### src/rtl/bit_stream_serializer.sv
// bit_stream_serializer: FIFO-buffered parallel-to-serial feeder with optional inter-word gap.
// Define SERIALIZER_LSB_FIRST_EN to shift words out LSB first (default MSB first).
module bit_stream_serializer #(
    parameter int   W          = 8,
    parameter int   DEPTH      = 4,
    parameter int   GAP_CYCLES = 0,
    parameter logic IDLE_BIT   = 1'b0
) (
    input  logic          clk,
    input  logic          rst,
    input  logic [W-1:0]  data_in,
    input  logic          data_valid,
    output logic          data_ready,
    output logic          bit_out,
    output logic          bit_valid,
    output logic          frame_start,
    output logic [15:0]   words_sent
);
    localparam int CW = $clog2(W);
    localparam int AW = $clog2(DEPTH);
    localparam logic [3:0] GAP_INIT = (GAP_CYCLES > 0) ? 4'(GAP_CYCLES - 1) : 4'd0;

    typedef enum logic [1:0] {IDLE, SHIFT, GAP} state_t;

    logic [W-1:0]  mem_q [DEPTH];
    logic [AW:0]   wptr_q, rptr_q;
    logic          full, empty, push, pop;
    logic [W-1:0]  head;
    state_t        state_q, state_d;
    logic [W-1:0]  sh_q, sh_d, sh_shift;
    logic [CW-1:0] cnt_q, cnt_d;
    logic [3:0]    gcnt_q, gcnt_d;
    logic [15:0]   ws_q, ws_d;
    logic          bit_d, bit_out_q, bit_valid_q, frame_start_q;

    assign full       = (wptr_q[AW] != rptr_q[AW]) && (wptr_q[AW-1:0] == rptr_q[AW-1:0]);
    assign empty      = wptr_q == rptr_q;
    assign data_ready = !full && !rst;
    assign push       = data_valid && data_ready;
    assign head       = mem_q[rptr_q[AW-1:0]];

    always_ff @(posedge clk) begin
        if (rst) begin
            wptr_q <= '0;
            rptr_q <= '0;
        end else begin
            if (push) wptr_q <= wptr_q + (AW+1)'(1);
            if (pop) rptr_q <= rptr_q + (AW+1)'(1);
        end
    end

    always_ff @(posedge clk) begin
        if (push) mem_q[wptr_q[AW-1:0]] <= data_in;
    end

    // Rotate rather than zero-fill: the wrapped bit is never observed since cnt bounds the word.
`ifdef SERIALIZER_LSB_FIRST_EN
    assign sh_shift = {sh_q[0], sh_q[W-1:1]};
    assign bit_d    = sh_d[0];
`else
    assign sh_shift = {sh_q[W-2:0], sh_q[W-1]};
    assign bit_d    = sh_d[W-1];
`endif

    always_comb begin
        state_d = state_q;
        sh_d    = sh_q;
        cnt_d   = cnt_q;
        gcnt_d  = gcnt_q;
        ws_d    = ws_q;
        pop     = 1'b0;
        case (state_q)
            IDLE: begin
                if (!empty) begin
                    pop     = 1'b1;
                    state_d = SHIFT;
                    sh_d    = head;
                    cnt_d   = '0;
                end
            end
            SHIFT: begin
                sh_d  = sh_shift;
                cnt_d = cnt_q + CW'(1);
                if (cnt_q == CW'(W - 1)) begin
                    ws_d = ws_q + 16'd1;
                    if (GAP_CYCLES > 0) begin
                        state_d = GAP;
                        gcnt_d  = GAP_INIT;
                    end else if (!empty) begin
                        pop   = 1'b1;
                        sh_d  = head;
                        cnt_d = '0;
                    end else begin
                        state_d = IDLE;
                    end
                end
            end
            GAP: begin
                if (gcnt_q != 4'd0) begin
                    gcnt_d = gcnt_q - 4'd1;
                end else if (!empty) begin
                    pop     = 1'b1;
                    state_d = SHIFT;
                    sh_d    = head;
                    cnt_d   = '0;
                end else begin
                    state_d = IDLE;
                end
            end
            default: state_d = IDLE;
        endcase
    end

    // Outputs are registered from next-state so the first bit appears one edge after the pop.
    always_ff @(posedge clk) begin
        if (rst) begin
            state_q       <= IDLE;
            sh_q          <= '0;
            cnt_q         <= '0;
            gcnt_q        <= '0;
            ws_q          <= '0;
            bit_out_q     <= IDLE_BIT;
            bit_valid_q   <= 1'b0;
            frame_start_q <= 1'b0;
        end else begin
            state_q       <= state_d;
            sh_q          <= sh_d;
            cnt_q         <= cnt_d;
            gcnt_q        <= gcnt_d;
            ws_q          <= ws_d;
            bit_out_q     <= (state_d == SHIFT) ? bit_d : IDLE_BIT;
            bit_valid_q   <= state_d == SHIFT;
            frame_start_q <= (state_d == SHIFT) && (cnt_d == '0);
        end
    end

    assign bit_out     = bit_out_q;
    assign bit_valid   = bit_valid_q;
    assign frame_start = frame_start_q;
    assign words_sent  = ws_q;
endmodule
### config.mk
export PLATFORM = asap7
export DESIGN_NAME = bit_stream_serializer
export DESIGN_NICKNAME = d
export VERILOG_FILES = /design/src/rtl/bit_stream_serializer.sv
export SDC_FILE = /design/constraint.sdc
export NUM_CORES = 1
export LEC_CHECK = 0
export BUFFER_PORTS_ARGS = -buffer_cell BUFx2_ASAP7_75t_R
export CAP_MARGIN = 10
export CORE_MARGIN = 1
export CORE_UTILIZATION = 35
export CORNER = BC
export CTS_CLUSTER_SIZE = 14
export DETAILED_ROUTE_END_ITERATION = 10
export HOLD_SLACK_MARGIN = 15.0
export PLACE_DENSITY = 0.55
export SLEW_MARGIN = 10
export SYNTH_ARGS = -nofsm -noshare
export SYNTH_HDL_FRONTEND = slang
export SYNTH_SLANG_ARGS = --single-unit
### constraint.sdc
# times in ps, capacitances in fF
create_clock -name clk -period 275 [get_ports clk]
set_input_delay 13.75 -clock clk [delete_from_list [all_inputs] [get_ports clk]]
set_output_delay 13.75 -clock clk [all_outputs]
set_load 0.5 [all_outputs]
==> metrics.txt, run 1 <==
synthesis-to-layout area growth 17.9%; Arrival @ worst endpoint 273 ps; leakage power 0.0354 uW; GRT Residual Overflow 0; most common cell after layout, fill and taps aside DFFHQNx1; crit path launch type register; Hold Path Class input pin to register; internal power 1000 uW; clk root buf BUFx4; Sequential Power Share 0.468; slew margin rel. 0.643; Buf/Inv on CP 1; Slew @ Worst Pin 114 ps; maxcap violations 0; Net Sw Frac 0.298; global-route wire length before repair 1380 um; Post-route DRC 0; DP Worst Slack 57.1 ps; Max Clk Rate 4400 MHz; post-CTS sizing 0; crit end category register; M3 wire length 379 um; Setup WS post-layout 47.9 ps; Routed M4 length 59 um; mapped cell area 50.0 sq um; CP max FO 16; post-route clock period utilization 0.826; post-synthesis sequential area ratio 0.438; most frequent cells in the layout 75 x DFFHQNx1, 73 x BUFx2, 59 x AO21x1; critical path's largest stage delay 65 ps; max layer used M5; antenna-violating nets left 0; hold_sp data_valid; DR vias/cell 5.89; P per Cell Area 24200 nW/um^2; # port buffers 30; Clock Power Share 0.242; DRT Pass-1 Iters 3; Layout Nets 467; Post-Syn Instances 386; full die area 195 sq um; H-tree depth 3; largest net degree at the start of global routing 29; routed wire length 822 um; share of post-route cells with drive strength above 1 0.319; synthesized flop and latch total 75; Die Wd 13.9 um; critical-path cell list XOR2x2 > OR3x2 > AND4x1 > NOR2x1 > AO21x1 > BUFx2; RePlAce Congestion 0.508; Logic pwr share 0.290; Setup Fix Bufs, Post-CTS 0; CTS Buffer Depth 2; Worst path top cell family by delay simple AND/OR/NAND/NOR gates; CP Data Required Time 321 ps; CTS tree built; Final setup viols 0; RSZ-0062 raised after global routing false; M2 WL 366 um; Die Height 13.9 um; syn_nets 397; Synth Area per Inst 0.129 sq um; Max IR drop VDD 6.53 mV; Worst setup startpoint wptr_q[1]$_SDFFE_PP0P_; Avg WL per Cell 1.50 um; Hold Violations, Final 0; slowest stage cell on the critical path AND4x1; YS warnings 1; setup TNS 0 ps; Sw Pwr 425 uW; RR Startpoint wptr_q[1]$_SDFFE_PP0P_; core area 138 sq um; Total GRT Usage 0.0550; Worst Skew 2.91 ps; run status completed; Clock Latency Late Sink 48 ps; CTS sink cnt 75; hold_buf cts 40; IO Count 31; Starting Density 0.362; Max Transition Viols Final 0; ant diodes 0; DP HPWL 563 um; number of global-route vias before repair 3084; routed via count 3224; Clock Pin Slew Worst Setup and Hold Paths 18 ps; DRT iter0 DRCs 45; num rows 43; Crit Path Class register to register; final worst path period need 227 ps; Synth cell types 34; CTS Buf Count 9
==> stage by stage <==
step                hold slack (ps)  cells  utilization  instance area [sq um]  power [uW]
finish                         17.6    547        0.427                   58.9        1430
global route                   15.3    547        0.427                   58.9        1480
CTS                            15.1    545        0.426                   58.8        1440
detailed placement             33.4    489        0.389                   53.7        1070
global placement               33.0    489        0.389                   53.7        1070
floorplan                      17.3    386            -                   50.0        1030
==> final cells by class <==
type | instances | area, sq um
Clock inverter | 3 | 0.292
Sequential cell | 75 | 21.9
Multi-Input combinational cell | 241 | 24.3
Fill cell | 711 | 79.0
Clock buffer | 13 | 1.90
Inverter | 49 | 2.14
Timing Repair Buffer | 80 | 5.95
Tap cell | 86 | 2.51
==> registers in the layout, summed over array words and instances (netlist names), named ones only <==
signal	flops
cnt_q	3
sh_q	8
state_q	2
rptr_q	3
bit_out	1
wptr_q	3
words_sent	16
mem_q	32
gcnt_q	4
frame_start	1
==> synth_stat cells <==
| master | count | area (sq um) |
|---|---|---|
| OA21x2 | 4 | 0.408 |
| XNOR2x2 | 6 | 0.962 |
| NAND3x1 | 1 | 0.160 |
| OR4x2 | 1 | 0.117 |
| NAND2x1 | 11 | 0.962 |
| AND2x2 | 16 | 1.40 |
| OR2x2 | 3 | 0.262 |
| INVx1 | 49 | 2.14 |
| AOI21x1 | 2 | 0.233 |
| AND3x1 | 9 | 0.787 |
| OR3x2 | 2 | 0.204 |
| OR3x1 | 13 | 1.14 |
| AO33x2 | 1 | 0.146 |
| AOI22x1 | 1 | 0.146 |
| NOR2x1 | 53 | 4.64 |
| OR5x1 | 5 | 0.583 |
| AO22x1 | 6 | 0.787 |
| NOR3x1 | 2 | 0.321 |
| BUFx2 | 14 | 1.02 |
| AND5x1 | 1 | 0.117 |
| XNOR2x1 | 7 | 1.22 |
| AO32x1 | 2 | 0.233 |
| BUFx6f | 1 | 0.146 |
| AND3x2 | 2 | 0.204 |
| BUFx3 | 6 | 0.525 |
| OAI21x1 | 8 | 0.933 |
| OR4x1 | 4 | 0.408 |
| DFFHQNx1 | 75 | 21.9 |
| OA211x2 | 11 | 1.28 |
| AND4x1 | 5 | 0.510 |
| AND2x4 | 1 | 0.146 |
| AO21x1 | 59 | 5.16 |
| OAI22x1 | 1 | 0.146 |
| XOR2x2 | 4 | 0.642 |
==> power by group through the flow <==
stage	registers, uW	clock network [uW]	logic, uW
6_report	668	345	413
2_1_floorplan	666	0	362
3_3_place_gp	685	0	386
5_1_grt	676	363	437
3_5_place_dp	685	0	387
4_1_cts	669	352	414
==> cells by family after synthesis <==
family / count (synthesis) / share of synthesized area
xor+xnor: 17 / 0.0566
compound gates: 95 / 0.190
simple gates: 129 / 0.239
flops: 75 / 0.438
buf+inv: 70 / 0.0767
==> worst paths after layout <==
path	endpoint	slack [ps]	cells past startpoint
max	mem_q[0][4]$_DFFE_PP_	48	6
min	wptr_q[0]$_SDFFE_PP0P_	18	5
max reg2reg	mem_q[0][4]$_DFFE_PP_	48	6
min reg2reg	gcnt_q[3]$_SDFFE_PP0P_	42	2
==> metal layers <==
| layer | GRT usage | vias to the layer above |
|---|---|---|
| M2 | 0.122 | 1713 |
| M6 | 0 | 0 |
| M3 | 0.105 | 84 |
| M1 | - | 1407 |
| M5 | 0.0158 | 0 |
| M7 | 0 | - |
| M4 | 0.0276 | 20 |
==> worst min-delay path: stages <==
cell    delay, ps
BUFx2          10
BUFx2          13
BUFx2          14
AO21x1         15
AND3x1         11
Note: power is estimated with default switching activity, not from simulation.
==> inputs of run 2 (changes only) <==
--- a/config.mk
+++ b/config.mk
@@ -5,6 +5,7 @@
 export SDC_FILE = /design/constraint.sdc
 export NUM_CORES = 1
 export LEC_CHECK = 0
+export ABC_AREA = 1
 export BUFFER_PORTS_ARGS = -buffer_cell BUFx2_ASAP7_75t_R
 export CAP_MARGIN = 10
 export CORE_MARGIN = 1
==> constraint.sdc (replaced) <==
# times in ps, capacitances in fF
create_clock -name clk -period 220 [get_ports clk]
set_input_delay 11 -clock clk [delete_from_list [all_inputs] [get_ports clk]]
set_output_delay 11 -clock clk [all_outputs]
set_load 0.5 [all_outputs]
==> metrics.txt, run 2 <==
run status completed; Sequential Area 21.9 sq um (unchanged); Net Sw Frac 0.334 (+0.0355); Max Clk Rate 4780 MHz (+8.7%); CP Capture Point mem_q[3][4]$_DFFE_PP_; Synth area leaders DFFHQNx1 36%, NAND2x1 10%, OAI21x1 7.9%; synthesized flop and latch total 75 (unchanged); flop2flop setup slack 11 ps (-37 ps); Avg WL per Cell 1.57 um (+4.6%); most frequent cells in the layout 82 x BUFx2, 75 x DFFHQNx1, 70 x NAND2x1; Die Wd 15.1 um (+8.5%); syn_nets 479 (+21%); hold_sp data_in[7]; Post-Syn Instances 468 (+21%); Slew @ Worst Pin 81.7 ps (-32.7 ps); Hold Slack 17.3 ps (-0.264 ps); DRT iter0 DRCs 33 (-27%); YS warnings 1 (unchanged); Die Height 15.1 um (+8.5%); critical path depth in cells 9 (+3); crit end category register; CP max FO 14 (-2); Logic pwr share 0.343 (+0.053); CTS tree built; ant diodes 0 (unchanged); mapped cell area 60.3 sq um (+21%); Max IR drop VDD 4.21 mV (-36%); top-count cell post-synth DFFHQNx1; CP Data Required Time 265 ps (-56 ps); Setup WS post-layout 11.0 ps (-36.9 ps); post-route clock period utilization 0.950 (+0.124); reg2reg path depth 9 (+3); Worst setup startpoint wptr_q[2]$_SDFFE_PP0P_; clk root buf BUFx4; largest net degree at the start of global routing 21 (-28%); routed via count 3949 (+22%); Max Transition Viols Final 0 (unchanged); setup TNS 0 ps (unchanged); final instance area 71.1 sq um (+21%); DP HPWL 729 um (+30%); Post-route DRC 0 (unchanged); routed wire length 1050 um (+28%); Sw Pwr 557 uW (+31%); Worst path top cell family by delay simple AND/OR/NAND/NOR gates; ys flop type DFFHQNx1; Synth Area per Inst 0.129 sq um (-0.39%); asr flop ratio synth 0 (unchanged); R2R Path End mem_q[3][4]$_DFFE_PP_; RePlAce Congestion 0.521 (+2.4%); Buf/Inv on CP 3 (+2); most common cell after layout, fill and taps aside BUFx2; slowest stage cell on the critical path DFFHQNx1; DRT Pass-1 Iters 3 (unchanged); antenna-violating nets left 0 (unchanged); max reg flops 32 (unchanged); area share of the largest cell type after synthesis 0.362 (-0.0753); Layout Nets 578 (+24%); Hold Path Class input pin to register; area of the multi-input gates 33.4 sq um (+38%); Clock Pin Slew Worst Setup and Hold Paths 17 ps (about the same); Starting Density 0.356 (-0.00594); # fillers 859 (+21%); Hold Violations, Final 0 (unchanged); placed instance area 64.5 sq um (+20%); RSZ-0062 raised after global routing false; CTS Buffer Depth 2 (unchanged); number of global-route vias before repair 3843 (+25%); maxcap violations 0 (unchanged); top post-synthesis cells by count 75 x DFFHQNx1, 70 x NAND2x1, 56 x INVx1, 43 x NOR2x1, 41 x OAI21x1; critical-path cell list XNOR2x2 > INVx1 > AOI21x1 > NAND2x2 > NOR2x2 > NAND2x1 > BUFx2 > OAI21x1 > BUFx2; Clock Power Share 0.225 (-0.017); RR Startpoint wptr_q[2]$_SDFFE_PP0P_; crit path launch type register; DP Worst Slack 12.7 ps (-44.4 ps); Sequential Power Share 0.432 (-0.036); slew margin rel. 0.745 (+0.102); internal power 1110 uW (+11%); post-synthesis sequential area ratio 0.362 (-0.0753); # port buffers 30 (unchanged); synthesis-to-layout area growth 17.8%; cell mode on critical path BUFx2; Final setup viols 0 (unchanged); final worst path period need 209 ps (-18.1 ps); full die area 229 sq um (+18%); Clock Latency Late Sink 48 ps (about the same); P per Cell Area 23500 nW/um^2 (-3.0%); CTS sink cnt 75 (unchanged); Crit Path Class register to register; DR vias/cell 5.91 (+0.30%); Yosys top cell by area DFFHQNx1; Total GRT Usage 0.0600 (+0.00499); global-route wire length before repair 1750 um (+27%); core area 169 sq um (+23%); GRT Residual Overflow 0 (unchanged); Worst Skew 2.55 ps (-0.361 ps); CTS Buf Count 9 (unchanged); Arrival @ worst endpoint 254 ps (-19 ps); num rows 48 (+12%); Synth cell types 30 (-12%); leakage power 0.0438 uW (+24%); share of post-route cells with drive strength above 1 0.308 (-0.0112); H-tree depth 3 (unchanged); IO Count 31 (unchanged); post-CTS sizing 0 (unchanged); critical path's largest stage delay 48 ps (-18 ps)
run 2: cell types whose count changed in the layout (fill, tap and decap cells not counted), sizes merged, moves of 19 or more:
cell,change
NAND2,+71
OAI21,+33
BUF,+32
AOI21,+31
NAND3,+21
AO21,-19
run 2: through the flow:
stage	utilization	power, uW	cells
floorplan	-	1210	468
global placement	0.381	1280	591
detailed placement	0.381	1280	591
CTS	0.413	1680	656
global route	0.420	1730	668
finish	0.420	1670	668
run 2: worst min-delay path by stage:
stage | to | slack, ps | cells past startpoint
final | mem_q[1][7]$_DFFE_PP_ | 17 | 5
after global placement | mem_q[1][7]$_DFFE_PP_ | 34 | 2
after global routing | mem_q[1][7]$_DFFE_PP_ | 15 | 5
after detailed placement | mem_q[1][7]$_DFFE_PP_ | 33 | 2
after floorplan | mem_q[1][5]$_DFFE_PP_ | 14 | 2
after CTS | mem_q[1][7]$_DFFE_PP_ | 16 | 5
run 2: cells by family (layout without fill, tap and decap cells):
| kind of cell | after synthesis | in the layout | synth area share |
|---|---|---|---|
| flops | 75 | 75 | 0.362 |
| buf+inv | 80 | 184 | 0.0836 |
| compound gates | 124 | 124 | 0.220 |
| xor+xnor | 8 | 8 | 0.0215 |
| simple gates | 181 | 181 | 0.313 |
run 2: power by group through the flow:
stage	Combinational, uW	Clock, uW	Sequential [uW]
2_1_floorplan	472	0	738
3_3_place_gp	540	0	741
3_5_place_dp	543	0	741
4_1_cts	574	383	722
5_1_grt	604	400	726
6_report	572	376	721
run 2: layer usage:
metal | vias to the layer above | wire, um | GRT usage
M2 | 2124 | 453 | 0.136
M1 | 1689 | - | -
M7 | - | 0 | 0
M4 | 31 | 55 | 0.0196
M3 | 105 | 511 | 0.117
M6 | 0 | 0 | 0
M5 | 0 | 29 | 0.0198
run 2: tightest hold or removal path, cell delays in order:
cell    delay, ps
BUFx2          10
BUFx2          12
BUFx2          12
BUFx2          16
AO21x1         16
run 2: cell type report:
class / instances / area share
clock buffers: 16 / 0.0259
inverters: 59 / 0.0369
multi-input cells: 313 / 0.470
flip-flops and latches: 75 / 0.308
well taps: 96 / 0.0394
repair buffers: 109 / 0.120
run 2: timing repair:
| item | 4_1_cts | 5_1_grt |
|---|---|---|
| hold endpoints to repair | 53 | 0 |
| hold buffers | 49 | 0 |
| setup endpoints to repair | 0 | 4 |
| setup buffers | 0 | 12 |
==> inputs of run 3 (changes only) <==
--- a/config.mk
+++ b/config.mk
@@ -9,12 +9,12 @@
 export BUFFER_PORTS_ARGS = -buffer_cell BUFx2_ASAP7_75t_R
 export CAP_MARGIN = 10
 export CORE_MARGIN = 1
-export CORE_UTILIZATION = 35
+export CORE_UTILIZATION = 61
 export CORNER = BC
 export CTS_CLUSTER_SIZE = 14
 export DETAILED_ROUTE_END_ITERATION = 10
 export HOLD_SLACK_MARGIN = 15.0
-export PLACE_DENSITY = 0.55
+export PLACE_DENSITY = 0.84
 export SLEW_MARGIN = 10
 export SYNTH_ARGS = -nofsm -noshare
 export SYNTH_HDL_FRONTEND = slang
==> metrics.txt, run 3 (same netlist as run 2, synthesis figures left out) <==
Hold Path Class input pin to register; Die Wd 11.9 um (-21%); GRT Residual Overflow 0 (unchanged); synthesis-to-layout area growth 15.1%; most used routing layer M2; CTS Buf Count 9 (unchanged); leakage power 0.0429 uW (-2.1%); most frequent cells in the layout 87 x BUFx2, 75 x DFFHQNx1, 70 x NAND2x1; setup TNS 0 ps (unchanged); global-route wire length before repair 1680 um (-3.9%); CP max FO 13 (-1); hold_sp data_in[0]; Crit Path Class register to register; max reg flops 32 (unchanged); Worst Skew 4.90 ps (+2.35 ps); RePlAce Congestion 0.547 (+5.0%); CTS sink cnt 75 (unchanged); M4 usage 0.0276 (+0.00803); Post-route DRC 0 (unchanged); crit end category register; Hold Violations, Final 0 (unchanged); Clock Pin Slew Worst Setup and Hold Paths 27 ps (+10 ps); Starting Density 0.628 (+0.272); RR Startpoint rptr_q[1]$_SDFFE_PP0P_; RSZ-0062 raised after global routing false; CTS tree built; Max IR drop VDD 7.60 mV (+80%); Max Transition Viols Final 0 (unchanged); maxcap violations 0 (unchanged); slew margin rel. 0.736 (-0.00920); crit path launch type register; Max Clk Rate 4690 MHz (-1.9%); Logic pwr share 0.352 (+0.009); num rows 36 (-25%); # fillers 454 (-47%); Die Height 11.9 um (-21%); H-tree depth 3 (unchanged); Arrival @ worst endpoint 253 ps (about the same); Total GRT Usage 0.0914 (+0.0314); Net Sw Frac 0.355 (+0.0207); DP HPWL 678 um (-7.1%); CTS Buffer Depth 2 (unchanged); antenna-violating nets left 0 (unchanged); Worst setup startpoint rptr_q[1]$_SDFFE_PP0P_; number of global-route vias before repair 3865 (+0.57%); post-route clock period utilization 0.968 (+0.0184); # port buffers 30 (unchanged); final worst path period need 213 ps (+4.05 ps); Avg WL per Cell 1.61 um (+2.3%); share of post-route cells with drive strength above 1 0.299 (-0.00858); post-CTS sizing 0 (unchanged); DRT iter0 DRCs 29 (-12%); core area 96.1 sq um (-43%); Slew @ Worst Pin 84.6 ps (+2.94 ps); Hold Slack 19.2 ps (+1.91 ps); P per Cell Area 23000 nW/um^2 (-1.9%); Sequential Power Share 0.451 (+0.019); Sw Pwr 567 uW (+1.8%); clk root buf BUFx2; internal power 1030 uW (-7.1%); DR vias/cell 6.45 (+9.1%); DRT Pass-1 Iters 4 (+1); Final setup viols 0 (unchanged); M2 usage 0.206 (+0.0704); CP Data Required Time 260 ps (-5 ps); ant diodes 0 (unchanged); Layout Nets 571 (-1.2%); Clock Latency Late Sink 48 ps (about the same); M3 usage 0.188 (+0.0713); routed via count 4107 (+4.0%); routed wire length 1020 um (-2.5%); IO Count 31 (unchanged); most common cell after layout, fill and taps aside BUFx2; Clock Power Share 0.197 (-0.028); largest net degree at the start of global routing 22 (+4.8%); full die area 143 sq um (-38%); run status completed
-- run 3: changes by cell type in the layout (fill, tap and decap cells not counted) --
| cell | change |
|---|---|
| BUFx4 | -9 |
| BUFx2 | +5 |
| BUFx3 | -5 |
| BUFx12 | -1 |
| BUFx4f | +1 |
| INVx3 | +1 |
| INVx6 | +1 |
-- run 3: critical path, cell delays in order (launching register included) --
cell      delay (ps)
DFFHQNx1          52
XNOR2x2           32
AND2x4            16
AOI21x1           15
NAND2x2           14
NOR2x2            25
NAND2x1            9
BUFx2             16
OAI21x1            5
BUFx2             15
-- run 3: layout make-up --
type	count	area [sq um]	share of cell area
Sequential cell	75	21.9	0.315
Clock inverter	2	0.190	0.00273
Multi-Input combinational cell	313	33.4	0.481
Timing Repair Buffer	102	7.92	0.114
Inverter	59	2.62	0.0378
Clock buffer	14	1.31	0.0189
Tap cell	72	2.10	0.0302
-- run 3: power groups by stage --
stage	logic, uW	registers [uW]	clock network (uW)
after floorplan	472	738	0
after global placement	523	741	0
after detailed placement	529	742	0
after CTS	557	721	317
after global routing	589	727	333
final	563	722	315
-- run 3: final timing paths --
kind | slack, ps | end | cells past startpoint
worst max-delay path | 7 | mem_q[3][5]$_DFFE_PP_ | 9
worst min-delay path | 19 | mem_q[3][0]$_DFFE_PP_ | 6
worst max register to register | 7 | mem_q[3][5]$_DFFE_PP_ | 9
worst min register to register | 36 | mem_q[1][4]$_DFFE_PP_ | 1
-- run 3: repair_timing --
action                                 4_1_cts  5_1_grt
hold buffers                                47        0
endpoints found under the hold margin       66        0
setup buffers                                0       11
setup endpoints to repair                    0       10
-- run 3: per-layer routing --
metal	routed length (um)	up-vias
M5	26	0
M6	0	0
M7	0	-
M2	378	2204
M3	528	203
M4	90	25
M1	-	1675
-- run 3: metrics by stage --
step	util	instances	setup WS, ps	area [sq um]	total power (uW)
2_1_floorplan	-	468	15.4	60.3	1210
3_3_place_gp	0.661	563	8.34	63.5	1260
3_5_place_dp	0.661	563	5.63	63.5	1270
4_1_cts	0.712	626	4.07	68.4	1590
5_1_grt	0.723	637	0.762	69.4	1650
6_report	0.723	637	6.96	69.4	1600
